--- config.mk ---
export PLATFORM = ihp-sg13g2
export DESIGN_NAME = lc3b_wb_stage
export DESIGN_NICKNAME = d
export VERILOG_FILES = /design/src/rtl/lc3b_wb_stage.sv
export SDC_FILE = /design/constraint.sdc
export NUM_CORES = 1
export LEC_CHECK = 0
export BUFFER_PORTS_ARGS = -buffer_cell sg13g2_buf_4
export CORE_MARGIN = 30
export CORE_UTILIZATION = 35
export CTS_CLUSTER_SIZE = 7
export DETAILED_ROUTE_END_ITERATION = 8
export SETUP_SLACK_MARGIN = 0.5
export SYNTH_ARGS = -nofsm -noshare
export SYNTH_HDL_FRONTEND = slang
export SYNTH_SLANG_ARGS = --single-unit
--- constraint.sdc ---
create_clock -name clk -period 3.3 [get_ports clk]
set_clock_uncertainty 0.1 [all_clocks]
set_input_delay 0.165 -clock clk [delete_from_list [all_inputs] [get_ports clk]]
set_output_delay 0.165 -clock clk [all_outputs]
set_load 0.02 [all_outputs]
--- src/rtl/lc3b_wb_stage.sv ---
// LC-3b write-back stage: result latch, LDB byte formatting, register-file write port,
// operand bypass, condition codes, per-register pending-write scoreboard and retire counter.
module lc3b_wb_stage #(
  parameter int CNT_W = 2
) (
  input  logic        clk,
  input  logic        rst_n,
  input  logic        mem_valid,
  input  logic [2:0]  mem_dr,
  input  logic [15:0] mem_result,
  input  logic        mem_ld_reg,
  input  logic        mem_ld_cc,
  input  logic        mem_byte,
  input  logic        mem_addr0,
  input  logic        issue_valid,
  input  logic        issue_ld_reg,
  input  logic [2:0]  issue_dr,
  input  logic [2:0]  rd_sr1,
  input  logic [2:0]  rd_sr2,
  input  logic [15:0] rf_sr1_out,
  input  logic [15:0] rf_sr2_out,
  output logic        rf_we,
  output logic [2:0]  rf_dr,
  output logic [15:0] rf_data,
  output logic [15:0] sr1_val,
  output logic [15:0] sr2_val,
  output logic [2:0]  nzp,
  output logic [7:0]  busy,
  output logic        sb_ovf,
  output logic [15:0] retired
);

  typedef struct packed {
    logic        valid;
    logic [2:0]  dr;
    logic [15:0] result;
    logic        ld_reg;
    logic        ld_cc;
    logic        byte_ld;
    logic        addr0;
  } wb_latch_t;

  localparam logic [CNT_W-1:0] CNT_MAX = '1;

  wb_latch_t        wb;
  logic [CNT_W-1:0] cnt [8];
  logic [7:0]       byte_sel;
  logic [7:0]       inc;
  logic [7:0]       dec;

  // NOTE: sequential state uses non-blocking assignments so every register samples pre-edge values.
  always_ff @(posedge clk or negedge rst_n) begin
    if (!rst_n) begin
      wb <= '0;
    end else begin
      wb <= '{valid: mem_valid, dr: mem_dr, result: mem_result, ld_reg: mem_ld_reg,
              ld_cc: mem_ld_cc, byte_ld: mem_byte, addr0: mem_addr0};
    end
  end

  // NOTE: every always_comb output gets a default first so no path can infer a latch.
  always_comb begin
    byte_sel = wb.addr0 ? wb.result[15:8] : wb.result[7:0];
    rf_data  = wb.result;
    if (wb.byte_ld) rf_data = {{8{byte_sel[7]}}, byte_sel};
  end

  assign rf_we   = wb.valid & wb.ld_reg;
  assign rf_dr   = wb.dr;
  assign sr1_val = (rf_we && rd_sr1 == rf_dr) ? rf_data : rf_sr1_out;
  assign sr2_val = (rf_we && rd_sr2 == rf_dr) ? rf_data : rf_sr2_out;

  assign inc = (issue_valid && issue_ld_reg) ? (8'b1 << issue_dr) : 8'b0;
  assign dec = rf_we ? (8'b1 << rf_dr) : 8'b0;

  always_ff @(posedge clk or negedge rst_n) begin
    if (!rst_n) begin
      nzp     <= 3'b010;
      retired <= '0;
    end else begin
      if (wb.valid && wb.ld_cc) begin
        if (rf_data[15])         nzp <= 3'b100;
        else if (rf_data == '0)  nzp <= 3'b010;
        else                     nzp <= 3'b001;
      end
      if (wb.valid) retired <= retired + 16'd1;
    end
  end

  // NOTE: the counter array is reset explicitly because busy must read clear straight out of reset.
  always_ff @(posedge clk or negedge rst_n) begin
    if (!rst_n) begin
      for (int i = 0; i < 8; i++) cnt[i] <= '0;
      sb_ovf <= 1'b0;
    end else begin
      for (int i = 0; i < 8; i++) begin
        // Matching increment and decrement cancel; saturating either way flags overflow.
        if (inc[i] && !dec[i]) begin
          if (cnt[i] == CNT_MAX) sb_ovf <= 1'b1;
          else                   cnt[i] <= cnt[i] + CNT_W'(1);
        end else if (dec[i] && !inc[i]) begin
          if (cnt[i] == '0) sb_ovf <= 1'b1;
          else              cnt[i] <= cnt[i] - CNT_W'(1);
        end
      end
    end
  end

  always_comb begin
    busy = '0;
    for (int i = 0; i < 8; i++) busy[i] = (cnt[i] != '0);
  end

endmodule

**Word level (Yosys, flattened, before mapping)**

Cells that the tools add are included.

- Input bits: 69
- Bits in writable memories: 0
- Flip-flop bits (word level): 60
- Logic and storage cells: 205
- Memory bits (read-only): 0
- Latch bits: 0
- Memories kept: 0
- Output and inout bits: 80

- Bitwise logic cells: 1
- Multiply operators: 0
- Equality and inequality tests: 26
- Multiplexer cells: 72
- Divide/modulo/power cells: 0
- Reduce and logical (&&, ||, !) cells: 69
- Add/sub/neg operators: 17
- Shift operators: 2
- $lt $le $gt $ge: 0

Operator list:

| operator | count |
|---|---|
| two-way mux 2 bit | 33 |
| two-way mux 16 bit | 3 |
| two-way mux 1 bit | 32 |
| != test 2 bit (second input constant) | 16 |
| nonzero test 2 bit | 16 |
| two-way mux 8 bit | 3 |
| AND reduction 3 bit | 8 |
| logical AND 1 bit | 20 |
| adder 16 x 1 -> 16 bit (second input constant) | 1 |
| adder 2 x 1 -> 2 bit (second input constant) | 8 |
| equality test 2 bit (second input constant) | 8 |
| zero test 1 bit | 16 |
| zero test 16 bit | 1 |
| zero test 2 bit | 8 |
| left shift 1 x 3 -> 8 bit (first input constant) | 2 |
| subtractor 2 x 1 -> 2 bit (second input constant) | 8 |
| equality test 3 bit | 2 |
| two-way mux 3 bit | 1 |
| bitwise AND 1 bit | 1 |

**Logic depth before layout (Yosys ltp)**

Gate-level depths: netlist (run 1).

- Depth in word-level cells: 27
- Mapped depth: 7
- Depth with buffers taken out: 6

**Worst setup path after synthesis (run 1)**

No wires, ideal clock.

- Kind: reg-to-output
- From: register wb (netlist bit rf_dr[1])
- To: output sr1_val[10]
- Data required time: 3.035 ns
- Stages on the path, launching flop included: 6
- Setup slack: 1.937 ns
- Arrival time: 1.098 ns
- Buffers on the path: 2
- Cells stage by stage: dfrbpq_1 -> buf_8 -> xor2_1 -> nor4_2 -> buf_8 -> mux2_1

- Word-level cells in the longest chain between the ends: 3

RTL lines:

| item | RTL line | text |
|---|---|---|
| start, declared | 45 | `wb_latch_t wb;` |
| start signal, assigned | 56 | `wb <= '{valid: mem_valid, dr: mem_dr, result: mem_result, ld_reg: mem_ld_reg,` |
| equality test 3 bit | 70 | `assign sr1_val = (rf_we && rd_sr1 == rf_dr) ? rf_data : rf_sr1_out;` |
| logical AND 1 bit | 70 |  |
| two-way mux 16 bit | 70 |  |
| end, declared | 25 | `output logic [15:0] sr1_val,` |

Every way passes these cells.

**Worst setup path in the final report (run 1)**

- From: register wb[23] (netlist bit)
- To: output sr2_val[2]

- Word-level cells in the longest chain between the ends: 3

RTL lines:

| item | RTL line | text |
|---|---|---|
| bitwise AND 1 bit | 68 | `assign rf_we = wb.valid & wb.ld_reg;` |
| logical AND 1 bit | 71 | `assign sr2_val = (rf_we && rd_sr2 == rf_dr) ? rf_data : rf_sr2_out;` |
| two-way mux 16 bit | 71 |  |
| end, declared | 26 | `output logic [15:0] sr2_val,` |

Every way passes these cells.

==> impl_metrics.json, run 1 <==
{
  "worstSetupStartpointType": "flip-flop",
  "hold_viol_final": 0,
  "worstPathRequired_ns": 3.03,
  "cp_max_fo": 8,
  "maxSlewHeadroom_pct": 87.80,
  "netlist_top_cells_area": "dfrbpq_1 (50%), mux2_1 (8.3%), mux2_2 (4.8%)",
  "min_from": "issue_dr[1]",
  "yosysTopAreaCellShare_pct": 50.08,
  "rsz0062_at_grt": "false",
  "postSynthAreaPerCell_um2": 18.00,
  "port_buffers": 148,
  "setup_viol": 0,
  "ys_types": 33,
  "fin_crit_sh_pct": 61.77,
  "core_region_area_um2": 16590,
  "cts_tree": "built",
  "drt-pass1-iter-count": 6,
  "clock_path_buffers": 2,
  "status": "finished, violations left",
  "irDropWorstVdd_uv": 5320,
  "grt_start_max_net_pins": 17,
  "rrSetupSlack_ns": 1.80,
  "fmax_mhz": 490.6,
  "root_buffer": "buf_4",
  "finalCriticalPeriod_ns": 2.039,
  "drt_iter0_drc": 103,
  "wirelength_um": 16780,
  "reg2regPathDepth": 6,
  "route.vias.total": 2977,
  "place.gp.congestion": 0.6313,
  "drv_slew": 0,
  "post_cts_resize_count": 0,
  "antenna_cells": 0,
  "clkSinkCount": 60,
  "yosys_warnings": 1,
  "layout_commonest_cell": "buf_4",
  "grt_pass1_wl_um": 24420,
  "numCtsBuffers": 17,
  "grt_pass1_vias": 3129,
  "start_util_pct": 35.37,
  "drive_gt1_share_pct": 35.04,
  "nets": 595,
  "area.growth.synth_to_final_pct": 50.51,
  "seq_area_frac_synth_pct": 50.08,
  "design_area_um2": 8834,
  "h-tree-depth": 4,
  "final_cell_mix": "buf_4 (149), dfrbpq_1 (60), nor2_1 (38), mux2_1 (27), o21ai_1 (27)",
  "fin_tns_setup_ns": 0,
  "ys.flop_type": "dfrbpq_1",
  "hold_end": "cnt[1]",
  "std_cell_rows": 34,
  "drv_cap": 0,
  "total_power_mw": 2.187,
  "post-dp-hpwl_um": 13910,
  "timing.rr.end": "retired[15]",
  "ioPinCount": 149,
  "clk_pin_slew_ns": 0.03,
  "worstSetupEndpointType": "output port",
  "drv_fanout": 1,
  "cts_setup_buffers": 0,
  "drcViolationCount": 0,
  "tightest_slew_ns": 0.3060,
  "synth_top_area_cell": "dfrbpq_1",
  "grt_usage_pct": 6.297,
  "worstReg2RegStart": "wb[23]",
  "synth_area_um2": 5870,
  "postRouteAntennaNets": 0,
  "hp-class": "primary input to flip-flop",
  "dieWidth_um": 189.5,
  "synth-seq-cells": 60,
  "clkLatencyLatePin_ns": 0.33,
  "crit_type": "flip-flop to output port",
  "ctsHoldBuffers": 25,
  "syn-num-nets": 395,
  "die_h_um": 189.5,
  "gr-total-overflow": 0,
  "drt-wirelength-per-cell_um": 31.78,
  "die_area_um2": 35910,
  "antenna_found_initial": 0,
  "violations": "max-fanout violations",
  "place_area_um2": 8012,
  "nWellTaps": 0,
  "viasPerCell": 5.638,
  "worstPathArrival_ns": 1.77,
  "p_leak_nw": 564.6,
  "netlist_instances": 326,
  "p_per_area_nw_per_um2": 247.5,
  "holdPathStages": 4
}
==> registers in the layout, indices dropped and copies added (netlist names) <==
signal	flops
sb_ovf	1
nzp	3
retired	16
wb	21
rf_dr	3
cnt	16
==> layout make-up <==
type | instances | area (µm²)
repair buffers | 190 | 2680
inverters | 15 | 81.65
clock inverters | 4 | 21.77
clock buffers | 17 | 391.9
multi-input cells | 242 | 2720
flip-flops and latches | 60 | 2939
fillers | 905 | 7760
==> where the power goes <==
part | internal [mW] | total (mW) | switching (mW)
Combinational | 0.228 | 0.421 | 0.194
Clock | 0.368 | 0.577 | 0.209
Sequential | 1.11 | 1.19 | 0.0805
Total | 1.70 | 2.19 | 0.483
==> synthesized netlist by cell type (2+ instances only) <==
| library cell | instances |
|---|---|
| nor4_2 | 2 |
| nor2b_1 | 7 |
| nor4_1 | 5 |
| xor2_1 | 10 |
| buf_1 | 4 |
| nand2b_1 | 6 |
| nand3b_1 | 3 |
| nand4_1 | 6 |
| inv_1 | 15 |
| o21ai_1 | 27 |
| mux2_1 | 27 |
| nor2_1 | 38 |
| dfrbpq_1 | 60 |
| nand2_1 | 18 |
| and2_1 | 9 |
| a21oi_1 | 17 |
| a21o_1 | 3 |
| buf_4 | 2 |
| nand3_1 | 12 |
| xnor2_1 | 12 |
| buf_8 | 3 |
| nor3_1 | 5 |
| nand2_2 | 2 |
| or2_1 | 11 |
| mux2_2 | 14 |
==> metrics by stage <==
stage               setup WS, ns  utilization, %  hold slack (ns)  instances
floorplan                  1.937               -          0.09723        326
global placement           1.652           48.28           0.1570        482
detailed placement         1.584           48.28           0.1571        482
CTS                        1.228           53.24          0.07976        528
global route               1.125           53.24          0.09835        528
finish                     1.261           53.24          0.09628        528
==> critical path: stages, from the launching register on <==
cell and delay [ns]:
dfrbpq_1 0.26, nand2_2 0.12, nor4_2 0.20, buf_1 0.25
buf_1 0.28, mux2_2 0.24, buf_4 0.09
==> cells by family (layout without fill, tap and decap cells) <==
kind of cell	after synthesis	count (layout)	share of synthesized area, %
AOI/OAI and AO/OA	49	49	7.882
xor gates and xnor gates	22	22	5.441
buffers and inverters	24	226	3.586
DFF	60	60	50.08
muxes	41	41	13.11
and+or+nand+nor	130	130	19.91
==> how the worst max path moves through the flow <==
stage,start,to,slack [ns]
3_5_place_dp,wb[23],sr2_val[2],1.58
2_1_floorplan,rf_dr[1],sr1_val[10],1.94
6_report,wb[23],sr2_val[2],1.26
3_3_place_gp,wb[23],sr2_val[4],1.65
4_1_cts,wb[23],sr2_val[2],1.23
5_1_grt,wb[23],sr2_val[2],1.12
==> routing by layer <==
layer	track usage, %	wire [µm]	vias to the layer above
Metal5	0	0	-
Metal4	0	51	0
Metal3	11.07	8354	16
Metal2	14.44	8375	1387
Metal1	-	-	1574
No activity file was read; power rests on OpenSTA's default activity.
==> run 2: changes to the inputs <==
--- a/config.mk
+++ b/config.mk
@@ -5,6 +5,7 @@
 export SDC_FILE = /design/constraint.sdc
 export NUM_CORES = 1
 export LEC_CHECK = 0
+export ABC_AREA = 1
 export BUFFER_PORTS_ARGS = -buffer_cell sg13g2_buf_4
 export CORE_MARGIN = 30
 export CORE_UTILIZATION = 35
==> constraint.sdc (replaced) <==
create_clock -name clk -period 2.1 [get_ports clk]
set_clock_uncertainty 0.1 [all_clocks]
set_input_delay 0.105 -clock clk [delete_from_list [all_inputs] [get_ports clk]]
set_output_delay 0.105 -clock clk [all_outputs]
set_load 0.02 [all_outputs]
==> run 2 against run 1 <==
The flow still finishes with violations (max-fanout violations). Critical path type unchanged. Non-clock buffer count rose by 18. Combinational power is 87% higher. Die area rose by 0.13%. Synthesized area increased by 0.19%. Global-route usage increased by 0.13 points. Routed wire length increased by 2.3%. First-iteration DRC count grew 49%. Largest power group unchanged. Count of clock-buffer cells in the layout stayed put. Sequential cell count is the same. Worst hold slack worse by 0.050 ns.
==> impl_metrics.json, run 2 <==
{
  "grt_pass1_wl_um": 24890,
  "netlist_top_cells_area": "dfrbpq_1 (50%), nand2_1 (7.7%), o21ai_1 (6.3%)",
  "p_per_area_nw_per_um2": 387.4,
  "route.vias.total": 3260,
  "h-tree-depth": 4,
  "grt_pass1_vias": 3319,
  "port_buffers": 148,
  "gr-total-overflow": 0,
  "drcViolationCount": 0,
  "fin_crit_sh_pct": 72.08,
  "drv_slew": 0,
  "n_fill_cell": 894,
  "die_h_um": 189.6,
  "nets": 672,
  "rrSetupSlack_ns": 0.72,
  "fin_tns_setup_ns": 0,
  "area.growth.synth_to_final_pct": 55.04,
  "crit_top_cell": "buf_4",
  "crit_type": "flip-flop to output port",
  "nWellTaps": 0,
  "worst_path_largest_cell_delay_ns": 0.20,
  "root_buffer": "buf_4",
  "whs_ns": 0.04651,
  "design_area_um2": 9117,
  "post-route-util_pct": 54.94,
  "status": "finished, violations left",
  "postSynthAreaPerCell_um2": 15.16,
  "start_util_pct": 35.44,
  "drt-wirelength-per-cell_um": 28.38,
  "worstPathBufferInverterCount": 4,
  "ys_types": 21,
  "crit_chain": "nand2_2 > inv_2 > o21ai_1 > nor2_1 > nand3_1 > buf_4 > buf_4 > mux2_1 > buf_8",
  "clk_pin_slew_ns": 0.03,
  "ioPinCount": 149,
  "cts_tree": "built",
  "drt-pass1-iter-count": 4,
  "drt_iter0_drc": 153,
  "viasPerCell": 5.388,
  "largest_register": "wb",
  "layout_commonest_cell": "buf_4",
  "core_region_area_um2": 16590,
  "synth_top_area_cell": "dfrbpq_1",
  "clkSinkCount": 60,
  "tightest_slew_ns": 0.3364,
  "drive_gt1_share_pct": 31.74,
  "netlist_instances": 388,
  "grt_usage_pct": 6.426,
  "total_power_mw": 3.532,
  "die_area_um2": 35960,
  "synth-seq-cells": 60,
  "maxSlewHeadroom_pct": 86.58,
  "irDropWorstVdd_uv": 4157,
  "clkLatencyLatePin_ns": 0.33,
  "antenna_found_initial": 0,
  "rsz0062_at_grt": "true",
  "p_leak_nw": 550.9,
  "min_from": "issue_dr[0]",
  "grt_start_max_net_pins": 17,
  "postRouteAntennaNets": 0,
  "post-dp-hpwl_um": 14320,
  "violations": "max-fanout violations",
  "synth_area_um2": 5880,
  "critical_path.slowest_cell": "dfrbpq_2",
  "final_cell_mix": "buf_4 (154), nand2_1 (60), inv_1 (56), dfrbpq_1 (56), o21ai_1 (41)",
  "numCtsBuffers": 17,
  "reg2regPathDepth": 7,
  "ys.flop_type": "dfrbpq_1",
  "seq_area_frac_synth_pct": 49.99,
  "finalCriticalPeriod_ns": 1.514,
  "timing.rr.end": "retired[15]",
  "placedCellCount": 541,
  "holdPathStages": 5,
  "yosysTopAreaCellShare_pct": 49.99,
  "worstPathArrival_ns": 1.31,
  "layout.cells.non_filler": 605,
  "cp_top_family": "buffers and inverters",
  "std_cell_rows": 34,
  "place.gp.congestion": 0.6402,
  "yosys_warnings": 1,
  "dieWidth_um": 189.6,
  "clock_path_buffers": 2,
  "antenna_cells": 0,
  "worstSetupEndpointType": "output port",
  "wirelength_um": 17170,
  "drv_cap": 0,
  "fmax_mhz": 660.6,
  "syn-num-nets": 457,
  "hold_viol_final": 0,
  "hp-class": "primary input to flip-flop",
  "top_regs": "wb (21), cnt (16), retired (16)",
  "largest_reg_flops": 21,
  "worstSetupStartpointType": "flip-flop",
  "worstReg2RegStart": "retired[0]",
  "synth_common_cells": "nand2_1 (62), dfrbpq_1 (60), inv_1 (56), o21ai_1 (41), nor2_1 (30)",
  "cp_max_fo": 8,
  "worstPathRequired_ns": 1.89,
  "yosysMostFrequentCell": "nand2_1",
  "pre_cts_ws_ns": 0.5682,
  "hold_end": "cnt[2]",
  "drv_fanout": 1,
  "place_area_um2": 8069,
  "setup_ws_ns": 0.5862,
  "setup_viol": 0
}
[run 2: cell types whose count changed after synthesis, moves of 14 or more]
cell and delta:
nand2_1 +44, mux2_2 -14, o21ai_1 +14, inv_1 +41
[run 2: final cells by class]
cell class	count	area, µm²	share of cell area, %
Multi-Input combinational cell	259	2549	27.96
Inverter	57	319.3	3.502
Clock buffer	17	391.9	4.299
Sequential cell	60	2947	32.32
Timing Repair Buffer	208	2889	31.68
Clock inverter	4	21.77	0.2388
[run 2: worst max path at each step]
stage / startpoint / to / depth (start not counted)
detailed placement: wb[23] / sr1_val[12] / 8
global placement: wb[23] / sr1_val[12] / 8
finish: wb[23] / sr1_val[9] / 9
global route: wb[23] / sr1_val[1] / 9
CTS: rf_dr[0] / sr2_val[4] / 7
floorplan: retired[0] / retired[14] / 6
[run 2: routing by layer]
| layer | global-route usage, % | vias to the layer above | routed length [µm] |
|---|---|---|---|
| Metal1 | - | 1731 | - |
| Metal2 | 14.61 | 1504 | 8423 |
| Metal3 | 11.40 | 25 | 8640 |
| Metal4 | 0 | 0 | 109 |
| Metal5 | 0 | - | 0 |
[run 2: timing repair]
item | in CTS | in global routing
setup buffers | 4 | 14
setup endpoints to repair | 32 | 35
hold buffers | 25 | 0
endpoints found under the hold margin | 28 | 0
resized for setup | 10 | 14
pin swaps | 0 | 8
[run 2: worst reg2reg max path, stage by stage, from the launching register on]
cell and delay (ns):
dfrbpq_1 0.21, nand2_2 0.09, nor3_2 0.22, nand4_1 0.21, nor3_2 0.20, nand3_1 0.13
nand2_1 0.06, nand2_1 0.04
[run 2: cells by family after synthesis]
family | after synthesis | synth area share [%]
simple gates | 155 | 21.63
buf+inv | 69 | 6.788
compound gates | 64 | 10.49
flops | 60 | 49.99
xor+xnor | 20 | 4.937
mux | 20 | 6.171
[run 2: where the power goes]
group	total [mW]	switching (mW)	internal, mW
logic	0.786	0.398	0.389
clock network	0.893	0.314	0.578
registers	1.85	0.0848	1.77
total	3.53	0.797	2.73
==> run 3: changes to the inputs <==
==> constraint.sdc (replaced) <==
create_clock -name clk -period 1.5 [get_ports clk]
set_clock_uncertainty 0.1 [all_clocks]
set_input_delay 0.075 -clock clk [delete_from_list [all_inputs] [get_ports clk]]
set_output_delay 0.075 -clock clk [all_outputs]
set_load 0.02 [all_outputs]
==> run 3 against run 2 <==
The run ends with max-fanout violations, negative setup slack unresolved. First-iteration DRC count is 4.6% higher. Power rose by 50%. Sequential cell count is the same. Combinational power up 67%. Cell count increased by 10%. Setup slack worse by 0.61 ns. Sequential share of layout area is 4.1 points lower. Worst hold slack worse by 0.031 ns. Clock power increased by 53%.
==> impl_metrics.json, run 3 (same netlist as run 2, synthesis figures left out) <==
{
  "status": "finished, violations left",
  "violations": "max-fanout violations, negative setup slack",
  "crit_chain": "nand2_2 > buf_1 > a21oi_2 > nand4_1 > buf_4 > buf_8 > o21ai_1 > buf_4",
  "cp_max_fo": 5,
  "metal2_length_um": 9823,
  "place_area_um2": 8216,
  "drv_slew": 0,
  "final_cell_mix": "buf_4 (122), buf_1 (62), buf_8 (61), dfrbpq_1 (51), inv_1 (50)",
  "clk_pin_slew_ns": 0.03,
  "tightest_slew_ns": 0.3154,
  "die_h_um": 189.6,
  "intPower_mw": 4.067,
  "drv_cap": 0,
  "antenna_found_initial": 0,
  "cp_top_family": "buffers and inverters",
  "root_buffer": "buf_4",
  "placedCellCount": 546,
  "setup_viol": 11,
  "layout.cells.non_filler": 668,
  "start_util_pct": 35.44,
  "rsz0062_at_grt": "true",
  "h-tree-depth": 4,
  "worstSetupStartpointType": "flip-flop",
  "power.share.combinational_pct": 24.8,
  "worstPathArrival_ns": 1.35,
  "fin_crit_sh_pct": 101.4,
  "top_regs": "wb (21), cnt (16), retired (16)",
  "grt_pass1_wl_um": 26610,
  "worst_path_largest_cell_delay_ns": 0.19,
  "setup_ws_ns": -0.02161,
  "drt_iter0_drc": 160,
  "ctsHoldBuffers": 25,
  "hold_viol_final": 0,
  "maxSlewHeadroom_pct": 87.42,
  "p_per_area_nw_per_um2": 505.4,
  "largest_register": "wb",
  "place.gp.congestion": 0.6273,
  "fmax_mhz": 657.2,
  "clkSinkCount": 60,
  "n_fill_cell": 813,
  "post-dp-hpwl_um": 14280,
  "antenna_cells": 0,
  "worstPathRequired_ns": 1.32,
  "critical_path.slowest_cell": "dfrbpq_2",
  "dieWidth_um": 189.6,
  "register_area_um2": 2956,
  "drive_gt1_share_pct": 43.26,
  "grt_start_max_net_pins": 17,
  "p_sw_mw": 1.224,
  "power_frac_clock_pct": 25.9,
  "viasPerCell": 5.337,
  "swShare_pct": 23.13,
  "wl_metal3_um": 9067,
  "p_leak_nw": 495.6,
  "drv_fanout": 1,
  "nWellTaps": 0,
  "worstPathBufferInverterCount": 4,
  "gr-total-overflow": 0,
  "drcViolationCount": 0,
  "numCtsBuffers": 17,
  "layout_commonest_cell": "buf_4",
  "std_cell_rows": 34,
  "cts_tree": "built",
  "drt-wirelength-per-cell_um": 28.58,
  "grt_usage_pct": 6.801,
  "hp-class": "primary input to flip-flop",
  "worstSetupEndpointType": "output port",
  "whs_ns": 0.01547,
  "route.vias.total": 3565,
  "port_buffers": 148,
  "core_region_area_um2": 16590,
  "crit_type": "flip-flop to output port",
  "crit_top_cell": "buf_4",
  "wl_metal4_um": 203,
  "grt_pass1_vias": 3502,
  "clock_path_buffers": 2,
  "nets": 724,
  "irDropWorstVdd_uv": 11660,
  "total_power_mw": 5.291,
  "ioPinCount": 149,
  "area.growth.synth_to_final_pct": 78.03,
  "multi_input_area_um2": 2774,
  "wirelength_um": 19090,
  "clkLatencyLatePin_ns": 0.33,
  "largest_reg_flops": 21,
  "die_area_um2": 35960,
  "postRouteAntennaNets": 0,
  "finalCriticalPeriod_ns": 1.522,
  "seqPwrFrac_pct": 49.3,
  "drt-pass1-iter-count": 4,
  "design_area_um2": 10470,
  "pre_cts_ws_ns": 0.1243
}
[run 3: changes by cell type in the layout (fill, tap and decap cells not counted), sizes merged]
| cell | delta |
|---|---|
| buf | +63 |
[run 3: power by group through the flow]
stage               clock network [mW]  logic (mW)  registers (mW)
finish                            1.37        1.31            2.61
global route                      1.48        1.41            2.63
global placement                     0        1.04            2.61
floorplan                            0       0.503            2.64
detailed placement                   0        1.06            2.62
CTS                               1.40        1.22            2.60
[run 3: per-stage QoR]
stage | setup TNS (ns) | utilization (%)
after global routing | -3.169 | 63.09
after global placement | 0 | 49.51
after floorplan | 0 | -
after detailed placement | 0 | 49.51
final | -0.09722 | 63.09
after CTS | -0.07893 | 59.87
[run 3: cell type report]
class	instances	area share (%)
sequential	60	28.23
inverter	57	3.258
clock inverter	4	0.2080
multi-input combinational	259	26.50
timing repair buffer	260	37.30
clock buffer	28	4.506
[run 3: tightest hold or removal path, cell delays in order]
cell,delay (ns)
buf_4,0.08
nor3_1,0.07
nand2_1,0.06
o21ai_1,0.08
xnor2_1,0.05
[run 3: routing by layer]
layer   share of wire [%]  global-route usage (%)
Metal3                 47                   11.57
Metal4                1.1                       0
Metal2                 51                   16.10
Metal5                  0                       0
[run 3: final timing paths]
| kind | start | to | slack [ns] | depth (start not counted) |
|---|---|---|---|---|
| worst max-delay path | wb[23] | sr2_val[5] | -0.02 | 8 |
| worst min-delay path | issue_dr[1] | cnt[4] | 0.02 | 5 |
| worst min register to register | retired[7] | retired[7] | 0.19 | 1 |
| min in group asynchronous | rst_n | retired[9] | 0.23 | 2 |
| max in group asynchronous | rst_n | wb[13] | 0.58 | 4 |
| worst max register to register | wb[1] | nzp[0] | 0.11 | 12 |
[run 3: repair_timing]
item                                    in CTS  in global routing
resized for setup                           77                 57
pin swaps                                   19                 28
endpoints found under the setup margin      82                 91
gates cloned                                 0                  0
setup buffers                               36                 29
endpoints found under the hold margin       29                  1
